==> src/rtl/round_controller.sv <==
`default_nettype none
// round_controller - two-player quiz round sequencer: joystick sync/debounce, press arbitration,
// judging, scoring and game-end detection.  Revision 1.0
module round_controller #(
   parameter int NUM_Q        = 11,
   parameter int WIN_SCORE    = 5,
   parameter int DEBOUNCE_CYC = 4,
   parameter int FEEDBACK_CYC = 8
) (
   input  logic       clk,
   input  logic       rst_n,
   input  logic       start,
   input  logic [3:0] joy_l,
   input  logic [3:0] joy_r,
   input  logic [2:0] q_ans,
   output logic [3:0] q_idx,
   output logic [2:0] score_l,
   output logic [2:0] score_r,
   output logic [1:0] feedback,
   output logic       lock_l,
   output logic       lock_r,
   output logic       game_over,
   output logic [1:0] winner
);
   localparam int DW = $clog2(DEBOUNCE_CYC + 1);
   localparam int FW = $clog2(FEEDBACK_CYC + 1);
   localparam logic [DW-1:0] DEB_MAX = DW'(DEBOUNCE_CYC);
   localparam logic [FW-1:0] FB_LAST = FW'(FEEDBACK_CYC - 1);
   localparam logic [3:0]    Q_LAST  = 4'(NUM_Q - 1);
   localparam logic [2:0]    WIN     = 3'(WIN_SCORE);

   localparam logic [2:0] S_IDLE  = 3'd0;
   localparam logic [2:0] S_ASK   = 3'd1;
   localparam logic [2:0] S_JUDGE = 3'd2;
   localparam logic [2:0] S_SHOW  = 3'd3;
   localparam logic [2:0] S_NEXT  = 3'd4;
   localparam logic [2:0] S_DONE  = 3'd5;

   logic [1:0][3:0] joy;
   logic [1:0][2:0] code;
   logic [1:0]      acc;

   assign joy = {joy_r, joy_l};

   for (genvar p = 0; p < 2; p++) begin : g_player
      logic [3:0]    sync1_q, sync2_q;
      logic [2:0]    dec, last_q;
      logic [DW-1:0] cnt_q, cnt_d;
      logic          armed_q;

      always_comb begin
         case (sync2_q)
            4'b1110: dec = 3'd1;
            4'b1101: dec = 3'd2;
            4'b1011: dec = 3'd3;
            4'b0111: dec = 3'd4;
            default: dec = 3'd0;
         endcase
      end

      // Run length of the current valid code, saturating once it qualifies.
      always_comb begin
         cnt_d = '0;
         if (dec != 3'd0) begin
            if (dec != last_q)        cnt_d = DW'(1);
            else if (cnt_q != DEB_MAX) cnt_d = cnt_q + 1'b1;
            else                       cnt_d = cnt_q;
         end
      end

      assign acc[p]  = armed_q && (dec != 3'd0) && (cnt_d == DEB_MAX);
      assign code[p] = dec;

      always_ff @(posedge clk or negedge rst_n) begin
         if (!rst_n) begin
            sync1_q <= 4'hF;
            sync2_q <= 4'hF;
            last_q  <= 3'd0;
            cnt_q   <= '0;
            armed_q <= 1'b1;
         end else begin
            sync1_q <= joy[p];
            sync2_q <= sync1_q;
            last_q  <= dec;
            cnt_q   <= cnt_d;
            if (sync2_q == 4'hF) armed_q <= 1'b1;
            else if (acc[p])     armed_q <= 1'b0;
         end
      end
   end

   logic [2:0]    state_q, state_d;
   logic [3:0]    q_idx_q, q_idx_d;
   logic [2:0]    score_l_q, score_l_d, score_r_q, score_r_d;
   logic          lock_l_q, lock_l_d, lock_r_q, lock_r_d;
   logic [1:0]    fb_q, fb_d;
   logic [FW-1:0] fcnt_q, fcnt_d;
   logic          side_q, side_d;
   logic [2:0]    code_q, code_d;
   logic          prio_q, prio_d;
   logic          take_l, take_r, ans_ok;

   assign take_l = acc[0] && !lock_l_q;
   assign take_r = acc[1] && !lock_r_q;
   assign ans_ok = (q_ans >= 3'd1) && (q_ans <= 3'd4);

   always_comb begin
      state_d   = state_q;
      q_idx_d   = q_idx_q;
      score_l_d = score_l_q;
      score_r_d = score_r_q;
      lock_l_d  = lock_l_q;
      lock_r_d  = lock_r_q;
      fb_d      = fb_q;
      fcnt_d    = fcnt_q;
      side_d    = side_q;
      code_d    = code_q;
      prio_d    = prio_q;
      case (state_q)
         S_IDLE, S_DONE: begin
            if (start) begin
               state_d   = S_ASK;
               q_idx_d   = 4'd0;
               score_l_d = 3'd0;
               score_r_d = 3'd0;
               lock_l_d  = 1'b0;
               lock_r_d  = 1'b0;
               fb_d      = 2'b00;
            end
         end
         S_ASK: begin
            if (!ans_ok) begin
               state_d = S_NEXT;
            end else if (take_l || take_r) begin
               state_d = S_JUDGE;
               // prio_q = 0 favours left on a same-cycle tie
               if (take_l && take_r) begin
                  side_d = prio_q;
                  prio_d = !prio_q;
               end else begin
                  side_d = take_r;
               end
               code_d = side_d ? code[1] : code[0];
            end
         end
         S_JUDGE: begin
            state_d = S_SHOW;
            fcnt_d  = '0;
            if (code_q == q_ans) begin
               fb_d = 2'b01;
               if (!side_q) score_l_d = (score_l_q == WIN) ? WIN : score_l_q + 1'b1;
               else         score_r_d = (score_r_q == WIN) ? WIN : score_r_q + 1'b1;
            end else begin
               fb_d = 2'b10;
               if (!side_q) lock_l_d = 1'b1;
               else         lock_r_d = 1'b1;
            end
         end
         S_SHOW: begin
            if (fcnt_q == FB_LAST) begin
               fb_d = 2'b00;
               if (fb_q == 2'b01 || (lock_l_q && lock_r_q)) state_d = S_NEXT;
               else                                         state_d = S_ASK;
            end else begin
               fcnt_d = fcnt_q + 1'b1;
            end
         end
         S_NEXT: begin
            lock_l_d = 1'b0;
            lock_r_d = 1'b0;
            if (score_l_q == WIN || score_r_q == WIN || q_idx_q == Q_LAST) begin
               state_d = S_DONE;
            end else begin
               q_idx_d = q_idx_q + 1'b1;
               state_d = S_ASK;
            end
         end
         default: state_d = S_IDLE;
      endcase
   end

   always_ff @(posedge clk or negedge rst_n) begin
      if (!rst_n) begin
         state_q   <= S_IDLE;
         q_idx_q   <= 4'd0;
         score_l_q <= 3'd0;
         score_r_q <= 3'd0;
         lock_l_q  <= 1'b0;
         lock_r_q  <= 1'b0;
         fb_q      <= 2'b00;
         fcnt_q    <= '0;
         side_q    <= 1'b0;
         code_q    <= 3'd0;
         prio_q    <= 1'b0;
      end else begin
         state_q   <= state_d;
         q_idx_q   <= q_idx_d;
         score_l_q <= score_l_d;
         score_r_q <= score_r_d;
         lock_l_q  <= lock_l_d;
         lock_r_q  <= lock_r_d;
         fb_q      <= fb_d;
         fcnt_q    <= fcnt_d;
         side_q    <= side_d;
         code_q    <= code_d;
         prio_q    <= prio_d;
      end
   end

   always_comb begin
      winner = 2'b00;
      if (state_q == S_DONE) begin
         if (score_l_q > score_r_q)      winner = 2'b01;
         else if (score_l_q < score_r_q) winner = 2'b10;
         else                            winner = 2'b11;
      end
   end

   assign game_over = (state_q == S_DONE);
   assign q_idx     = q_idx_q;
   assign score_l   = score_l_q;
   assign score_r   = score_r_q;
   assign feedback  = fb_q;
   assign lock_l    = lock_l_q;
   assign lock_r    = lock_r_q;
endmodule
`default_nettype wire

==> config.mk <==
export PLATFORM = ihp-sg13g2
export DESIGN_NAME = round_controller
export DESIGN_NICKNAME = d
export VERILOG_FILES = /design/src/rtl/round_controller.sv
export SDC_FILE = /design/constraint.sdc
export NUM_CORES = 1
export LEC_CHECK = 0
export ABC_CLOCK_PERIOD_IN_PS = 1450
export BUFFER_PORTS_ARGS = -buffer_cell sg13g2_buf_2
export CAP_MARGIN = 20
export CORE_ASPECT_RATIO = 1.5
export CORE_MARGIN = 30
export CORE_UTILIZATION = 47
export CTS_CLUSTER_DIAMETER = 150
export CTS_CLUSTER_SIZE = 4
export DETAILED_ROUTE_END_ITERATION = 16
export PLACE_DENSITY_LB_ADDON = 0.2
export SLEW_MARGIN = 5
export SYNTH_ARGS = -nofsm -noshare
export SYNTH_HDL_FRONTEND = slang
export SYNTH_SLANG_ARGS = --single-unit
==> constraint.sdc <==
create_clock -name clk -period 1.45 [get_ports clk]
set_input_delay 0.0725 -clock clk [delete_from_list [all_inputs] [get_ports clk]]
set_output_delay 0.0725 -clock clk [all_outputs]
set_load 0.005 [all_outputs]
==> ihp-sg13g2_excerpts/config.mk <==
# Some lines of ihp-sg13g2/config.mk
# A value set with ?= is a default, which the design's own settings replace.
export DONT_USE_CELLS += \
sg13g2_lgcp_1 \
sg13g2_sighold \
sg13g2_slgcp_1 \
sg13g2_dfrbp_2
export IO_PLACER_V ?= Metal2
export IO_PLACER_H ?= Metal3
export MIN_ROUTING_LAYER    ?= Metal2
export MAX_ROUTING_LAYER    ?= Metal5
==> ihp-sg13g2_excerpts/tech.lef <==
# Some lines of ihp-sg13g2/lef/sg13g2_tech.lef
LAYER Metal2
  TYPE ROUTING ;
  DIRECTION VERTICAL ;
  PITCH 0.48 ;
  WIDTH 0.20 ;
END Metal2
LAYER Metal3
  TYPE ROUTING ;
  DIRECTION HORIZONTAL ;
  PITCH 0.42 ;
  WIDTH 0.20 ;
END Metal3
LAYER Metal4
  TYPE ROUTING ;
  DIRECTION VERTICAL ;
  PITCH 0.48 ;
  WIDTH 0.20 ;
END Metal4
LAYER Metal5
  TYPE ROUTING ;
  DIRECTION HORIZONTAL ;
  PITCH 0.42 ;
  WIDTH 0.20 ;
END Metal5
# Some lines of ihp-sg13g2/lef/sg13g2_stdcell.lef
SITE CoreSite
  CLASS CORE ;
  SIZE 0.48 BY 3.78 ;
END CoreSite
==> ihp-sg13g2_excerpts/setRC.tcl <==
# Some lines of ihp-sg13g2/setRC.tcl
# kohm/um and pF/um, for estimates until the routed wires are extracted.
set_layer_rc -layer Metal2 -resistance 2.53519E-03 -capacitance 1.69121E-04
set_layer_rc -layer Metal3 -resistance 1.54329E-03 -capacitance 1.82832E-04
set_layer_rc -layer Metal4 -resistance 6.31424E-04 -capacitance 1.66454E-04
set_layer_rc -layer Metal5 -resistance 6.84051E-04 -capacitance 8.57431E-05
set_wire_rc -signal -resistance 2.07259E-03 -capacitance 1.73072E-04
set_wire_rc -clock -resistance 2.48603E-03 -capacitance 1.44812E-04
==> ihp-sg13g2_excerpts/cells.lib <==
/* Parts of the Liberty data used for synthesis and timing (excerpt, values as in the source). It
   holds, for a selection of cell families, the type with the most instances after synthesis of run
   1. Some cells of the worst setup path after synthesis of run 1 are included. Some of that path's
   arcs have their delay table, with only the index points near the path's slews and loads. Where
   several tables fit an arc's edges, the slowest sets its delay; tables that set no delay on this
   path are left out. Other cells, attributes and tables are omitted. */
/* ihp-sg13g2/lib/sg13g2_stdcell_typ_1p20V_25C.lib */
library (sg13g2_stdcell_typ_1p20V_25C) {
  delay_model : table_lookup;
  capacitive_load_unit (1,pf);
  leakage_power_unit : "1pW";
  time_unit : "1ns";
  voltage_unit : "1V";
  input_threshold_pct_fall : 50;
  input_threshold_pct_rise : 50;
  nom_temperature : 25;
  nom_voltage : 1.2;
  output_threshold_pct_fall : 50;
  output_threshold_pct_rise : 50;
  slew_lower_threshold_pct_fall : 20;
  slew_lower_threshold_pct_rise : 20;
  slew_upper_threshold_pct_fall : 80;
  slew_upper_threshold_pct_rise : 80;
  operating_conditions (sg13g2_stdcell_typ_1p20V_25C) {
    process : 1;
    temperature : 25;
    voltage : 1.2;
  }
  lu_table_template (TIMING_DELAY_7x7ds1) {
    variable_1 : input_net_transition;
    variable_2 : total_output_net_capacitance;
  }
  cell (sg13g2_a21oi_1) {
    area : 9.072;
    cell_leakage_power : 114.477;
    pin (Y) {
      direction : "output";
      function : "!((A1*A2)+B1)";
    }
    pin (A1) {
      direction : "input";
      capacitance : 0.00301392;
      rise_capacitance : 0.00298592;
      fall_capacitance : 0.00304192;
    }
    pin (A2) {
      direction : "input";
      capacitance : 0.00304949;
      rise_capacitance : 0.00309582;
      fall_capacitance : 0.00300316;
    }
    pin (B1) {
      direction : "input";
      capacitance : 0.00287829;
      rise_capacitance : 0.0029488;
      fall_capacitance : 0.00280779;
    }
  }
  cell (sg13g2_a221oi_1) {
    area : 14.5152;
    pin (Y) {
      direction : "output";
      function : "!((A1*A2)+(B1*B2)+C1)";
      timing () {
        related_pin : "B2";
        timing_sense : negative_unate;
        timing_type : combinational;
        when : "(A1 * !A2 * B1 * !C1)";
        cell_fall (TIMING_DELAY_7x7ds1) {
          index_1 ("0.0966, 0.174");
          index_2 ("0.001, 0.0234");
          values ( \
            "0.0800068, 0.18212", \
            "0.100425, 0.214726" \
          );
        }
      }
    }
    pin (A1) {
      direction : "input";
      capacitance : 0.00296655;
      rise_capacitance : 0.00294125;
      fall_capacitance : 0.00299185;
    }
    pin (A2) {
      direction : "input";
      capacitance : 0.00300247;
      rise_capacitance : 0.00305076;
      fall_capacitance : 0.00295419;
    }
    pin (B1) {
      direction : "input";
      capacitance : 0.00292453;
      rise_capacitance : 0.00291621;
      fall_capacitance : 0.00293285;
    }
    pin (B2) {
      direction : "input";
      capacitance : 0.00302059;
      rise_capacitance : 0.00308525;
      fall_capacitance : 0.00295594;
    }
    pin (C1) {
      direction : "input";
      capacitance : 0.0028559;
      rise_capacitance : 0.00293337;
      fall_capacitance : 0.00277843;
    }
  }
  cell (sg13g2_buf_16) {
    area : 45.36;
    pin (X) {
      direction : "output";
      function : "A";
      timing () {
        related_pin : "A";
        timing_sense : positive_unate;
        timing_type : combinational;
        cell_rise (TIMING_DELAY_7x7ds1) {
          index_1 ("0.0186, 0.0966");
          index_2 ("0.001, 0.3744");
          values ( \
            "0.0559696, 0.129942", \
            "0.09361, 0.168776" \
          );
        }
      }
    }
    pin (A) {
      direction : "input";
      capacitance : 0.0170499;
      rise_capacitance : 0.0173358;
      fall_capacitance : 0.016764;
    }
  }
  cell (sg13g2_dfrbpq_1) {
    area : 48.9888;
    cell_leakage_power : 510.516;
    pin (Q) {
      direction : "output";
      function : "IQ";
      timing () {
        related_pin : "CLK";
        timing_sense : non_unate;
        timing_type : rising_edge;
        cell_rise (TIMING_DELAY_7x7ds1) {
          index_1 ("0.0186, 0.0966");
          index_2 ("0.001, 0.0234");
          values ( \
            "0.156312, 0.221556", \
            "0.193883, 0.259702" \
          );
        }
      }
    }
    pin (CLK) {
      direction : "input";
      capacitance : 0.00276968;
      rise_capacitance : 0.00296935;
      fall_capacitance : 0.00253673;
    }
    pin (D) {
      direction : "input";
      capacitance : 0.00141962;
      rise_capacitance : 0.00140953;
      fall_capacitance : 0.00142972;
    }
    pin (RESET_B) {
      direction : "input";
      capacitance : 0.00508666;
      rise_capacitance : 0.00509659;
      fall_capacitance : 0.00507838;
    }
    ff (IQ,IQN) {
      clear : "RESET_B'";
      clocked_on : "CLK";
      next_state : "D";
    }
  }
  cell (sg13g2_inv_1) {
    area : 5.4432;
    cell_leakage_power : 63.0032;
    pin (Y) {
      direction : "output";
      function : "!(A)";
    }
    pin (A) {
      direction : "input";
      capacitance : 0.00286745;
      rise_capacitance : 0.0029192;
      fall_capacitance : 0.00281571;
    }
  }
  cell (sg13g2_inv_4) {
    area : 10.8864;
    pin (Y) {
      direction : "output";
      function : "!(A)";
      timing () {
        related_pin : "A";
        timing_sense : negative_unate;
        timing_type : combinational;
        cell_fall (TIMING_DELAY_7x7ds1) {
          index_1 ("0.0186, 0.0966, 0.174");
          index_2 ("0.001, 0.0936, 0.156");
          values ( \
            "0.0162646, 0.0721143, 0.106943", \
            "0.0319803, 0.117677, 0.155566", \
            "0.0399339, 0.151627, 0.196367" \
          );
        }
      }
    }
    pin (A) {
      direction : "input";
      capacitance : 0.0112211;
      rise_capacitance : 0.0114223;
      fall_capacitance : 0.0110198;
    }
  }
  cell (sg13g2_mux2_1) {
    area : 18.144;
    pin (X) {
      direction : "output";
      function : "(!S*A0)+(S*A1)";
      timing () {
        related_pin : "S";
        timing_sense : negative_unate;
        timing_type : combinational;
        when : "(A0 * !A1)";
        cell_fall (TIMING_DELAY_7x7ds1) {
          index_1 ("0.0966, 0.174");
          index_2 ("0.001, 0.0234, 0.039");
          values ( \
            "0.171992, 0.237997, 0.274246", \
            "0.193266, 0.259153, 0.295551" \
          );
        }
      }
    }
    pin (A0) {
      direction : "input";
      capacitance : 0.00278055;
      rise_capacitance : 0.00282301;
      fall_capacitance : 0.00273808;
    }
    pin (A1) {
      direction : "input";
      capacitance : 0.00288461;
      rise_capacitance : 0.0029269;
      fall_capacitance : 0.00284232;
    }
    pin (S) {
      direction : "input";
      capacitance : 0.00505031;
      rise_capacitance : 0.00509659;
      fall_capacitance : 0.00500403;
    }
  }
  cell (sg13g2_nor2_1) {
    area : 7.2576;
    cell_leakage_power : 82.9235;
    pin (Y) {
      direction : "output";
      function : "!(A+B)";
    }
    pin (A) {
      direction : "input";
      capacitance : 0.00304068;
      rise_capacitance : 0.00301218;
      fall_capacitance : 0.00306918;
    }
    pin (B) {
      direction : "input";
      capacitance : 0.00291906;
      rise_capacitance : 0.00299277;
      fall_capacitance : 0.00284534;
    }
  }
  cell (sg13g2_nor2b_2) {
    area : 12.7008;
    pin (Y) {
      direction : "output";
      function : "!(A+!B_N)";
      timing () {
        related_pin : "B_N";
        timing_sense : positive_unate;
        timing_type : combinational;
        cell_rise (TIMING_DELAY_7x7ds1) {
          index_1 ("0.0186, 0.0966, 0.174");
          index_2 ("0.001, 0.0468");
          values ( \
            "0.0785573, 0.213982", \
            "0.116584, 0.252127", \
            "0.14183, 0.278166" \
          );
        }
      }
    }
    pin (A) {
      direction : "input";
      capacitance : 0.00567165;
      rise_capacitance : 0.00582798;
      fall_capacitance : 0.00551533;
    }
    pin (B_N) {
      direction : "input";
      capacitance : 0.00268047;
      rise_capacitance : 0.00272502;
      fall_capacitance : 0.00263592;
    }
  }
  cell (sg13g2_nor4_2) {
    area : 21.7728;
    pin (Y) {
      direction : "output";
      function : "!(A+B+C+D)";
      timing () {
        related_pin : "C";
        timing_sense : negative_unate;
        timing_type : combinational;
        cell_rise (TIMING_DELAY_7x7ds1) {
          index_1 ("0.0186, 0.0966, 0.174");
          index_2 ("0.001, 0.0468");
          values ( \
            "0.0914896, 0.366506", \
            "0.115165, 0.392629", \
            "0.13108, 0.416917" \
          );
        }
      }
    }
    pin (A) {
      direction : "input";
      capacitance : 0.00575888;
      rise_capacitance : 0.00569235;
      fall_capacitance : 0.0058254;
    }
    pin (B) {
      direction : "input";
      capacitance : 0.00571716;
      rise_capacitance : 0.00569981;
      fall_capacitance : 0.0057345;
    }
    pin (C) {
      direction : "input";
      capacitance : 0.00567206;
      rise_capacitance : 0.00570015;
      fall_capacitance : 0.00564397;
    }
    pin (D) {
      direction : "input";
      capacitance : 0.00553397;
      rise_capacitance : 0.00571868;
      fall_capacitance : 0.00534926;
    }
  }
  cell (sg13g2_o21ai_1) {
    area : 9.072;
    cell_leakage_power : 126.64;
    pin (Y) {
      direction : "output";
      function : "!((A1+A2)*B1)";
    }
    pin (A1) {
      direction : "input";
      capacitance : 0.00337155;
      rise_capacitance : 0.00346418;
      fall_capacitance : 0.00327892;
    }
    pin (A2) {
      direction : "input";
      capacitance : 0.0033406;
      rise_capacitance : 0.00352754;
      fall_capacitance : 0.00315366;
    }
    pin (B1) {
      direction : "input";
      capacitance : 0.00320963;
      rise_capacitance : 0.00329962;
      fall_capacitance : 0.00311964;
    }
  }
}
Use of the excerpt's cells after synthesis of run 1
{"cell_type": "dfrbpq_1", "n": 56, "total_area_um2": 2743.4}
{"cell_type": "nor2_1", "n": 36, "total_area_um2": 261.3}
{"cell_type": "o21ai_1", "n": 35, "total_area_um2": 317.5}
{"cell_type": "inv_1", "n": 28, "total_area_um2": 152.4}
{"cell_type": "a21oi_1", "n": 21, "total_area_um2": 190.5}
{"cell_type": "mux2_1", "n": 8, "total_area_um2": 145.2}
{"cell_type": "a221oi_1", "n": 5, "total_area_um2": 72.6}
{"cell_type": "nor4_2", "n": 2, "total_area_um2": 43.5}
{"cell_type": "buf_16", "n": 1, "total_area_um2": 45.4}
{"cell_type": "nor2b_2", "n": 1, "total_area_um2": 12.7}
{"cell_type": "inv_4", "n": 1, "total_area_um2": 10.9}
{"cell_type": "other types (23)", "n": 122, "total_area_um2": 1280.6}
{"cell_type": "total", "n": 316, "total_area_um2": 5275.9}

Slew, load and delay along the worst setup path after synthesis of run 1
OpenSTA, ideal clock, no wires.
{"block": "synth_launch", "path_type": "flip-flop to flip-flop", "launch_clock_arrival_ns": 0.0000}
{"cell_type": "dfrbpq_1", "pins": "CLK->Q", "edge_in_out": "rise->rise", "input_slew_ns": 0.0000, "load_pF": 0.0173, "cell_delay_ns": 0.1948, "out_arrival_ns": 0.1948}
{"cell_type": "buf_16", "pins": "A->X", "edge_in_out": "rise->rise", "input_slew_ns": 0.0798, "load_pF": 0.0414, "cell_delay_ns": 0.0936, "out_arrival_ns": 0.2885}
{"cell_type": "inv_4", "pins": "A->Y", "edge_in_out": "rise->fall", "input_slew_ns": 0.0270, "load_pF": 0.0056, "cell_delay_ns": 0.0209, "out_arrival_ns": 0.3094}
{"cell_type": "nor4_2", "pins": "C->Y", "edge_in_out": "fall->rise", "input_slew_ns": 0.0123, "load_pF": 0.0074, "cell_delay_ns": 0.1281, "out_arrival_ns": 0.4375}
{"cell_type": "a221oi_1", "pins": "B2->Y", "edge_in_out": "rise->fall", "input_slew_ns": 0.1272, "load_pF": 0.0118, "cell_delay_ns": 0.1397, "out_arrival_ns": 0.5772}
{"cell_type": "nor4_2", "pins": "B->Y", "edge_in_out": "fall->rise", "input_slew_ns": 0.1186, "load_pF": 0.0057, "cell_delay_ns": 0.1650, "out_arrival_ns": 0.7422}
{"cell_type": "nor2b_2", "pins": "B_N->Y", "edge_in_out": "rise->rise", "input_slew_ns": 0.1155, "load_pF": 0.0185, "cell_delay_ns": 0.1745, "out_arrival_ns": 0.9167}
{"cell_type": "mux2_1", "pins": "S->X", "edge_in_out": "rise->fall", "input_slew_ns": 0.1007, "load_pF": 0.0027, "cell_delay_ns": 0.1782, "out_arrival_ns": 1.0949}
{"cell_type": "mux2_1", "pins": "A0->X", "edge_in_out": "fall->fall", "input_slew_ns": 0.0352, "load_pF": 0.0014, "cell_delay_ns": 0.1054, "out_arrival_ns": 1.2003}
{"block": "synth_capture", "t_arrival_ns": 1.2003, "required_time_ns": 1.3282, "setup_slack_ns": 0.1280}

==> results of run 1 <==
[what timing repair did]
item	4_1_cts	5_1_grt
setup buffers	1	7
endpoints found under the setup margin	3	5
resized for setup	1	7
hold buffers	8	0
pin swaps	0	6
endpoints found under the hold margin	8	0
[cell families (layout without fill, tap and decap cells)]
| logic type | Yosys count | count (layout) | share of synthesized area [%] |
|---|---|---|---|
| AOI/OAI and AO/OA | 71 | 71 | 13.10 |
| xor gates and xnor gates | 18 | 18 | 4.952 |
| DFF | 56 | 56 | 52.00 |
| muxes | 8 | 8 | 2.751 |
| and+or+nand+nor | 125 | 125 | 21.39 |
| buffers and inverters | 38 | 119 | 5.812 |
[layout make-up]
class | instances | area [um^2]
sequential | 56 | 2756
multi-input combinational | 222 | 2237
timing repair buffer | 81 | 722.1
inverter | 29 | 163.3
fill | 638 | 5033
clock buffer | 9 | 130.6
[routing by layer]
metal   vias up  track usage [%]  wire length (um)
Metal3       45            6.731              3589
Metal2     1020            12.05              5193
Metal4        0                0               176
Metal1     1279                -                 -
Metal5        -                0                 0
[registers in the layout, summed over array words and instances, names as in the netlist]
signal            cells
side_q                1
g_player.armed_q      2
score_l               3
fcnt_q                4
g_player.last_q       6
lock_r                1
state_q               3
lock_l                1
g_player.cnt_q        6
g_player.sync1_q      8
q_idx                 4
g_player.sync2_q      8
code_q                3
score_r               3
feedback              2
prio_q                1
[final timing paths]
path / cells past startpoint / to / from / slack (ns)
max in group asynchronous: 3 / code_q[1] / rst_n / 0.96
setup reg to reg: 8 / code_q[0] / g_player[1].sync2_q[1] / 0.08
hold reg to reg: 0 / g_player[1].sync2_q[3] / g_player[1].sync1_q[3] / 0.20
min in group clk: 0 / g_player[1].sync2_q[3] / g_player[1].sync1_q[3] / 0.20
hold / removal: 2 / score_l[0] / rst_n / 0.20
setup / recovery: 8 / code_q[0] / g_player[1].sync2_q[1] / 0.08
[worst max-delay path, cell delays in order (launching register included)]
cell and delay [ns]:
dfrbpq_2 0.22, buf_2 0.09, nand2b_1 0.08, o21ai_1 0.09, a221oi_1 0.14, nor4_2 0.15, nor2b_2 0.19, mux2_1 0.19
mux2_1 0.11
[placed cells by master (no fill, tap or decap), types with 5 or more instances in the layout]
master / synthesis / routed
nor2_1: 36 / 36
nor3_1: 7 / 7
mux2_1: 8 / 8
dfrbpq_2: 0 / 7
a22oi_1: 9 / 9
buf_1: 5 / 39
inv_1: 28 / 28
nor2b_1: 15 / 15
a21oi_1: 21 / 21
buf_2: 0 / 34
buf_4: 1 / 9
nand3_1: 6 / 6
o21ai_1: 35 / 35
nand2_1: 20 / 20
or2_1: 6 / 6
dlygate4sd3_1: 0 / 8
xnor2_1: 9 / 9
nand2b_1: 11 / 11
xor2_1: 9 / 9
a221oi_1: 5 / 5
dfrbpq_1: 56 / 49
[power by group]
part | switching [mW] | internal [mW]
logic | 0.465 | 0.363
registers | 0.129 | 2.32
clock network | 0.302 | 0.229
[through the flow]
step	setup slack, ns	TNS, ns	hold slack, ns
6_report	0.07776	0	0.1974
2_1_floorplan	0.1280	0	0.1233
3_5_place_dp	0.004704	0	0.1813
3_3_place_gp	0.06486	0	0.1815
5_1_grt	-0.01122	-0.02904	0.2024
4_1_cts	0.002284	0	0.1986
==> flow_metrics.tcl, run 1 <==
set metrics [dict create \
    fin_skew_ns 0.007891 \
    yosysWarnings 1 \
    p_per_area_mw_per_mm2 634.4 \
    hold_path.class "input port to async pin" \
    initial_core_util_pct 47.78 \
    yosys-top-cells-area "dfrbpq_1 (52%), o21ai_1 (6.0%), nor2_1 (5.0%), a21oi_1 (3.6%), inv_1 (2.9%)" \
    drive_gt1_share_pct 15.11 \
    synth_top_area_share_pct 52.00 \
    grt.overflow.total 0 \
    synth_seq_cells 56 \
    clk_pin_slew_ns 0.05 \
    taps 0 \
    io_pins 31 \
    fin_crit_ns 1.372 \
    drt_iter0_markers 91 \
    place_congestion 0.5032 \
    wl_per_cell_um 22.57 \
    p_total_mw 3.812 \
    grt_pass1_vias 2334 \
    antenna_found_initial 0 \
    final_cells 397 \
    syn_area_mm2 0.005276 \
    portBuffers 30 \
    design.core.area_mm2 0.01104 \
    n_antenna_cell 0 \
    grt_max_degree 9 \
    cts-root-buf "buf_4" \
    fin_util_pct 54.42 \
    start_kind "flip-flop" \
    cts_made_buffers 9 \
    cts.sinks 56 \
    hold_viol 0 \
    die_area_mm2 0.02780 \
    grt.total_usage_pct 4.546 \
    placed_area_mm2 0.005659 \
    rows 34 \
    vias 2344 \
    dp.cells 372 \
    hpwl_um 7086 \
    arrival_ns 1.49 \
    yosysSeqAreaShare_pct 52.00 \
    drt-vias-per-instance 5.904 \
    drtAntennaViolNets 0 \
    routed_wl_um 8959 \
    area_growth_pct 13.89 \
    grt_pass1_wl_um 14570 \
    cp-end-kind "flip-flop" \
    drv_fanout 0 \
    firstDrtPassIters 4 \
    worstMarginPinSlew_ns 0.2467 \
    drv_slew 0 \
    synthCells 316 \
    synth-main-ff-cell "dfrbpq_1" \
    yosysMostFrequentCell "dfrbpq_1" \
    finalSetupViolations 0 \
    power.leakage_nw 338.6 \
    required_ns 1.56 \
    crit_fanout 6 \
    cts_tree "built" \
    ir_worst_vdd_mv 10.52 \
    drc 0 \
    die_x_um 146.5 \
    synth_commonest_cells "dfrbpq_1 (56), nor2_1 (36), o21ai_1 (35), inv_1 (28), a21oi_1 (21)" \
    status "finished clean" \
    die_h_um 189.8 \
    syn_avg_cell_area_um2 16.70 \
    synth_cell_types 34 \
    max_cap_violations 0 \
    clk_path_buf_depth 2 \
    max_freq_mhz 728.7 \
    relSlewSlack_pct 90.16 \
    path_class "flip-flop to flip-flop" \
    synth_nets 330 \
    clock_latency_ns 0.23 \
    fin_area_mm2 0.006009 \
    yosysTopAreaCell "dfrbpq_1" \
    htreeDepth 3 \
    fin_nets 413 \
    fin_crit_sh_pct 94.64 \
]
No activity file was read; power rests on OpenSTA's default activity.
==> inputs of run 2 (changes only) <==
ABC_AREA = 1   (was unset)
==> run 2 against run 1 <==
Against the previous run:
- cell area fell by 5.3%
- die area shrank 4.2%
- global-route usage shrank 0.060 points
- hold slack got worse by 0.16 ns
- sequential share of layout area rose by 2.4 points
- clock skew shrank 0.0025 ns
- combinational power up 16%
- sequential power rose by 4%
- clock power is essentially flat
- routed wire length fell by 9.0%
- non-clock buffer count fell by 17
- register-to-register slack worse by 0.03 ns
- critical endpoint is now code_q[2]
==> flow_metrics.tcl, run 2 <==
set metrics [dict create \
    status "finished clean" \
    grt_pass1_vias 2153 \
    max_freq_mhz 715.3 \
    cp-end-kind "flip-flop" \
    reg_top3 "g_player.sync1_q (8), g_player.sync2_q (8)" \
    cp-startpoint "g_player[1].sync2_q[2]" \
    synth_cell_types 26 \
    synth-main-ff-cell "dfrbpq_1" \
    final_cells 385 \
    metal4WireLength_um 150 \
    grt_max_degree 9 \
    cts-root-buf "buf_4" \
    drc 0 \
    dp.cells 360 \
    yosysSeqAreaShare_pct 55.61 \
    fin_crit_sh_pct 96.41 \
    reg2reg_from "g_player[1].sync2_q[2]" \
    synthCells 312 \
    clk_pin_slew_ns 0.05 \
    taps 0 \
    final_common_cell "dfrbpq_1" \
    worstMarginPinSlew_ns 0.2304 \
    wl_per_cell_um 21.17 \
    ff2ff_path_depth 11 \
    fin_nets 401 \
    crit_path_end "code_q[2]" \
    start_kind "flip-flop" \
    synth_top_area_share_pct 55.61 \
    rrSetupSlack_ns 0.05 \
    drv_fanout 0 \
    die_area_mm2 0.02664 \
    power.leakage_nw 316.7 \
    yosysTopAreaCell "dfrbpq_1" \
    rows 33 \
    cts_tree "built" \
    die_h_um 185.5 \
    antenna_found_initial 0 \
    path_class "flip-flop to flip-flop" \
    required_ns 1.56 \
    drt-vias-per-instance 5.545 \
    hpwl_um 6576 \
    drv_slew 0 \
    most-common-layout-cells "dfrbpq_1 (54), inv_1 (51), buf_2 (31), nand2_1 (29), nor2_1 (28)" \
    drive_gt1_share_pct 21.56 \
    grt.overflow.total 0 \
    vias 2135 \
    arrival_ns 1.51 \
    yosysMostFrequentCell "dfrbpq_1" \
    place_congestion 0.5017 \
    grt.total_usage_pct 4.485 \
    cts_made_buffers 9 \
    clk_path_buf_depth 2 \
    die_x_um 143.7 \
    fill_cells 603 \
    drtAntennaViolNets 0 \
    syn_area_mm2 0.004933 \
    hold_path.class "input port to async pin" \
    grt_pass1_wl_um 13250 \
    yosys-top-cells-area "dfrbpq_1 (56%), inv_1 (5.7%), a21oi_1 (5.1%), nand2_1 (4.7%), nor2_1 (4.4%)" \
    synth_seq_cells 56 \
    ir_worst_vdd_mv 10.20 \
    fin_util_pct 54.97 \
    p_per_area_mw_per_mm2 710.7 \
    max_cap_violations 0 \
    synth_commonest_cells "dfrbpq_1 (56), inv_1 (52), nand2_1 (32), nor2_1 (30), a21oi_1 (28)" \
    io_pins 31 \
    syn_avg_cell_area_um2 15.81 \
    reg2reg_to "code_q[2]" \
    synth_nets 326 \
    htreeDepth 3 \
    worst_hold_slack_ns 0.03463 \
    design.core.area_mm2 0.01036 \
    relSlewSlack_pct 90.81 \
    rsz0062_at_grt "true" \
    drt_iter0_markers 104 \
    yosysWarnings 1 \
    portBuffers 30 \
    fin_skew_ns 0.005439 \
    wl_metal2_um 5261 \
    hold_viol 0 \
    area_growth_pct 15.41 \
    cts.sinks 56 \
    n_antenna_cell 0 \
    wl_metal3_um 2740 \
    routed_wl_um 8152 \
    crit_fanout 3 \
    initial_core_util_pct 47.63 \
    finalSetupViolations 0 \
    clock_latency_ns 0.23 \
    firstDrtPassIters 4 \
    fin_crit_ns 1.398 \
]
-- run 2: cell count changes after synthesis, sizes merged, moves of 7 or more --
cell,change
a21oi,+7
buf,-9
inv,+28
mux2,-8
nand2,+23
nand3,+16
nor2b,-7
o21ai,-23
or2,-7
-- run 2: repair_timing --
action | in CTS | in global routing
resized for setup | 0 | 9
hold buffers | 8 | 0
hold endpoints to repair | 8 | 0
endpoints found under the setup margin | 0 | 11
setup buffers | 0 | 8
-- run 2: cell families after synthesis --
family,after synthesis,synth area share (%)
DFF,56,55.61
buffers and inverters,57,6.547
xor gates and xnor gates,11,3.237
AOI/OAI and AO/OA,46,8.750
and+or+nand+nor,142,25.86
-- run 2: where the power goes --
part           switching, mW  total (mW)  internal [mW]
clock                  0.304       0.533          0.229
sequential             0.130        2.55           2.42
combinational          0.575       0.964          0.389
total                   1.01        4.05           3.04
-- run 2: layout make-up --
| cell class | instances | area (um^2) | share of cell area [%] |
|---|---|---|---|
| flip-flops and latches | 56 | 2747 | 48.25 |
| multi-input cells | 199 | 1891 | 33.21 |
| repair buffers | 64 | 600.6 | 10.55 |
| inverters | 57 | 324.8 | 5.704 |
| clock buffers | 9 | 130.6 | 2.294 |
-- run 2: routing by layer --
layer   share of wire, %  up-vias  global-route usage [%]
Metal3                34       24                   5.798
Metal2                65      928                   12.92
Metal4               1.8        0                       0
Metal5                 0        -                       0
Metal1                 -     1183                       -
-- run 2: stage by stage --
step | instance area [um^2] | power (mW) | setup slack [ns] | setup TNS (ns)
floorplan | 4933 | 3.136 | 0.1998 | 0
global placement | 5338 | 3.489 | 0.06964 | 0
detailed placement | 5338 | 3.503 | 0.04133 | 0
CTS | 5599 | 4.048 | 0.03289 | 0
global route | 5694 | 4.291 | -0.07418 | -0.3292
finish | 5694 | 4.046 | 0.05204 | 0
-- run 2: worst min path at each step --
| stage | from | end | slack [ns] | depth (start not counted) |
|---|---|---|---|---|
| after floorplan | joy_l[0] | g_player[0].sync1_q[0] | 0.12 | 1 |
| after global placement | joy_l[2] | g_player[0].sync1_q[2] | 0.18 | 2 |
| after detailed placement | joy_r[2] | g_player[1].sync1_q[2] | 0.18 | 2 |
| after CTS | rst_n | q_idx[1] | 0.02 | 1 |
| after global routing | rst_n | q_idx[1] | 0.007 | 1 |
| final | rst_n | q_idx[1] | 0.03 | 1 |
-- run 2: worst max-delay path: stages, from the launching register on --
cell and delay [ns]:
dfrbpq_2 0.20, nor2_2 0.09, inv_2 0.04, o21ai_1 0.14
xor2_1 0.13, nor3_2 0.13, nand3_1 0.18, nand2_2 0.09
nand2_2 0.08, buf_4 0.09, nand2b_1 0.04, nor2b_2 0.09
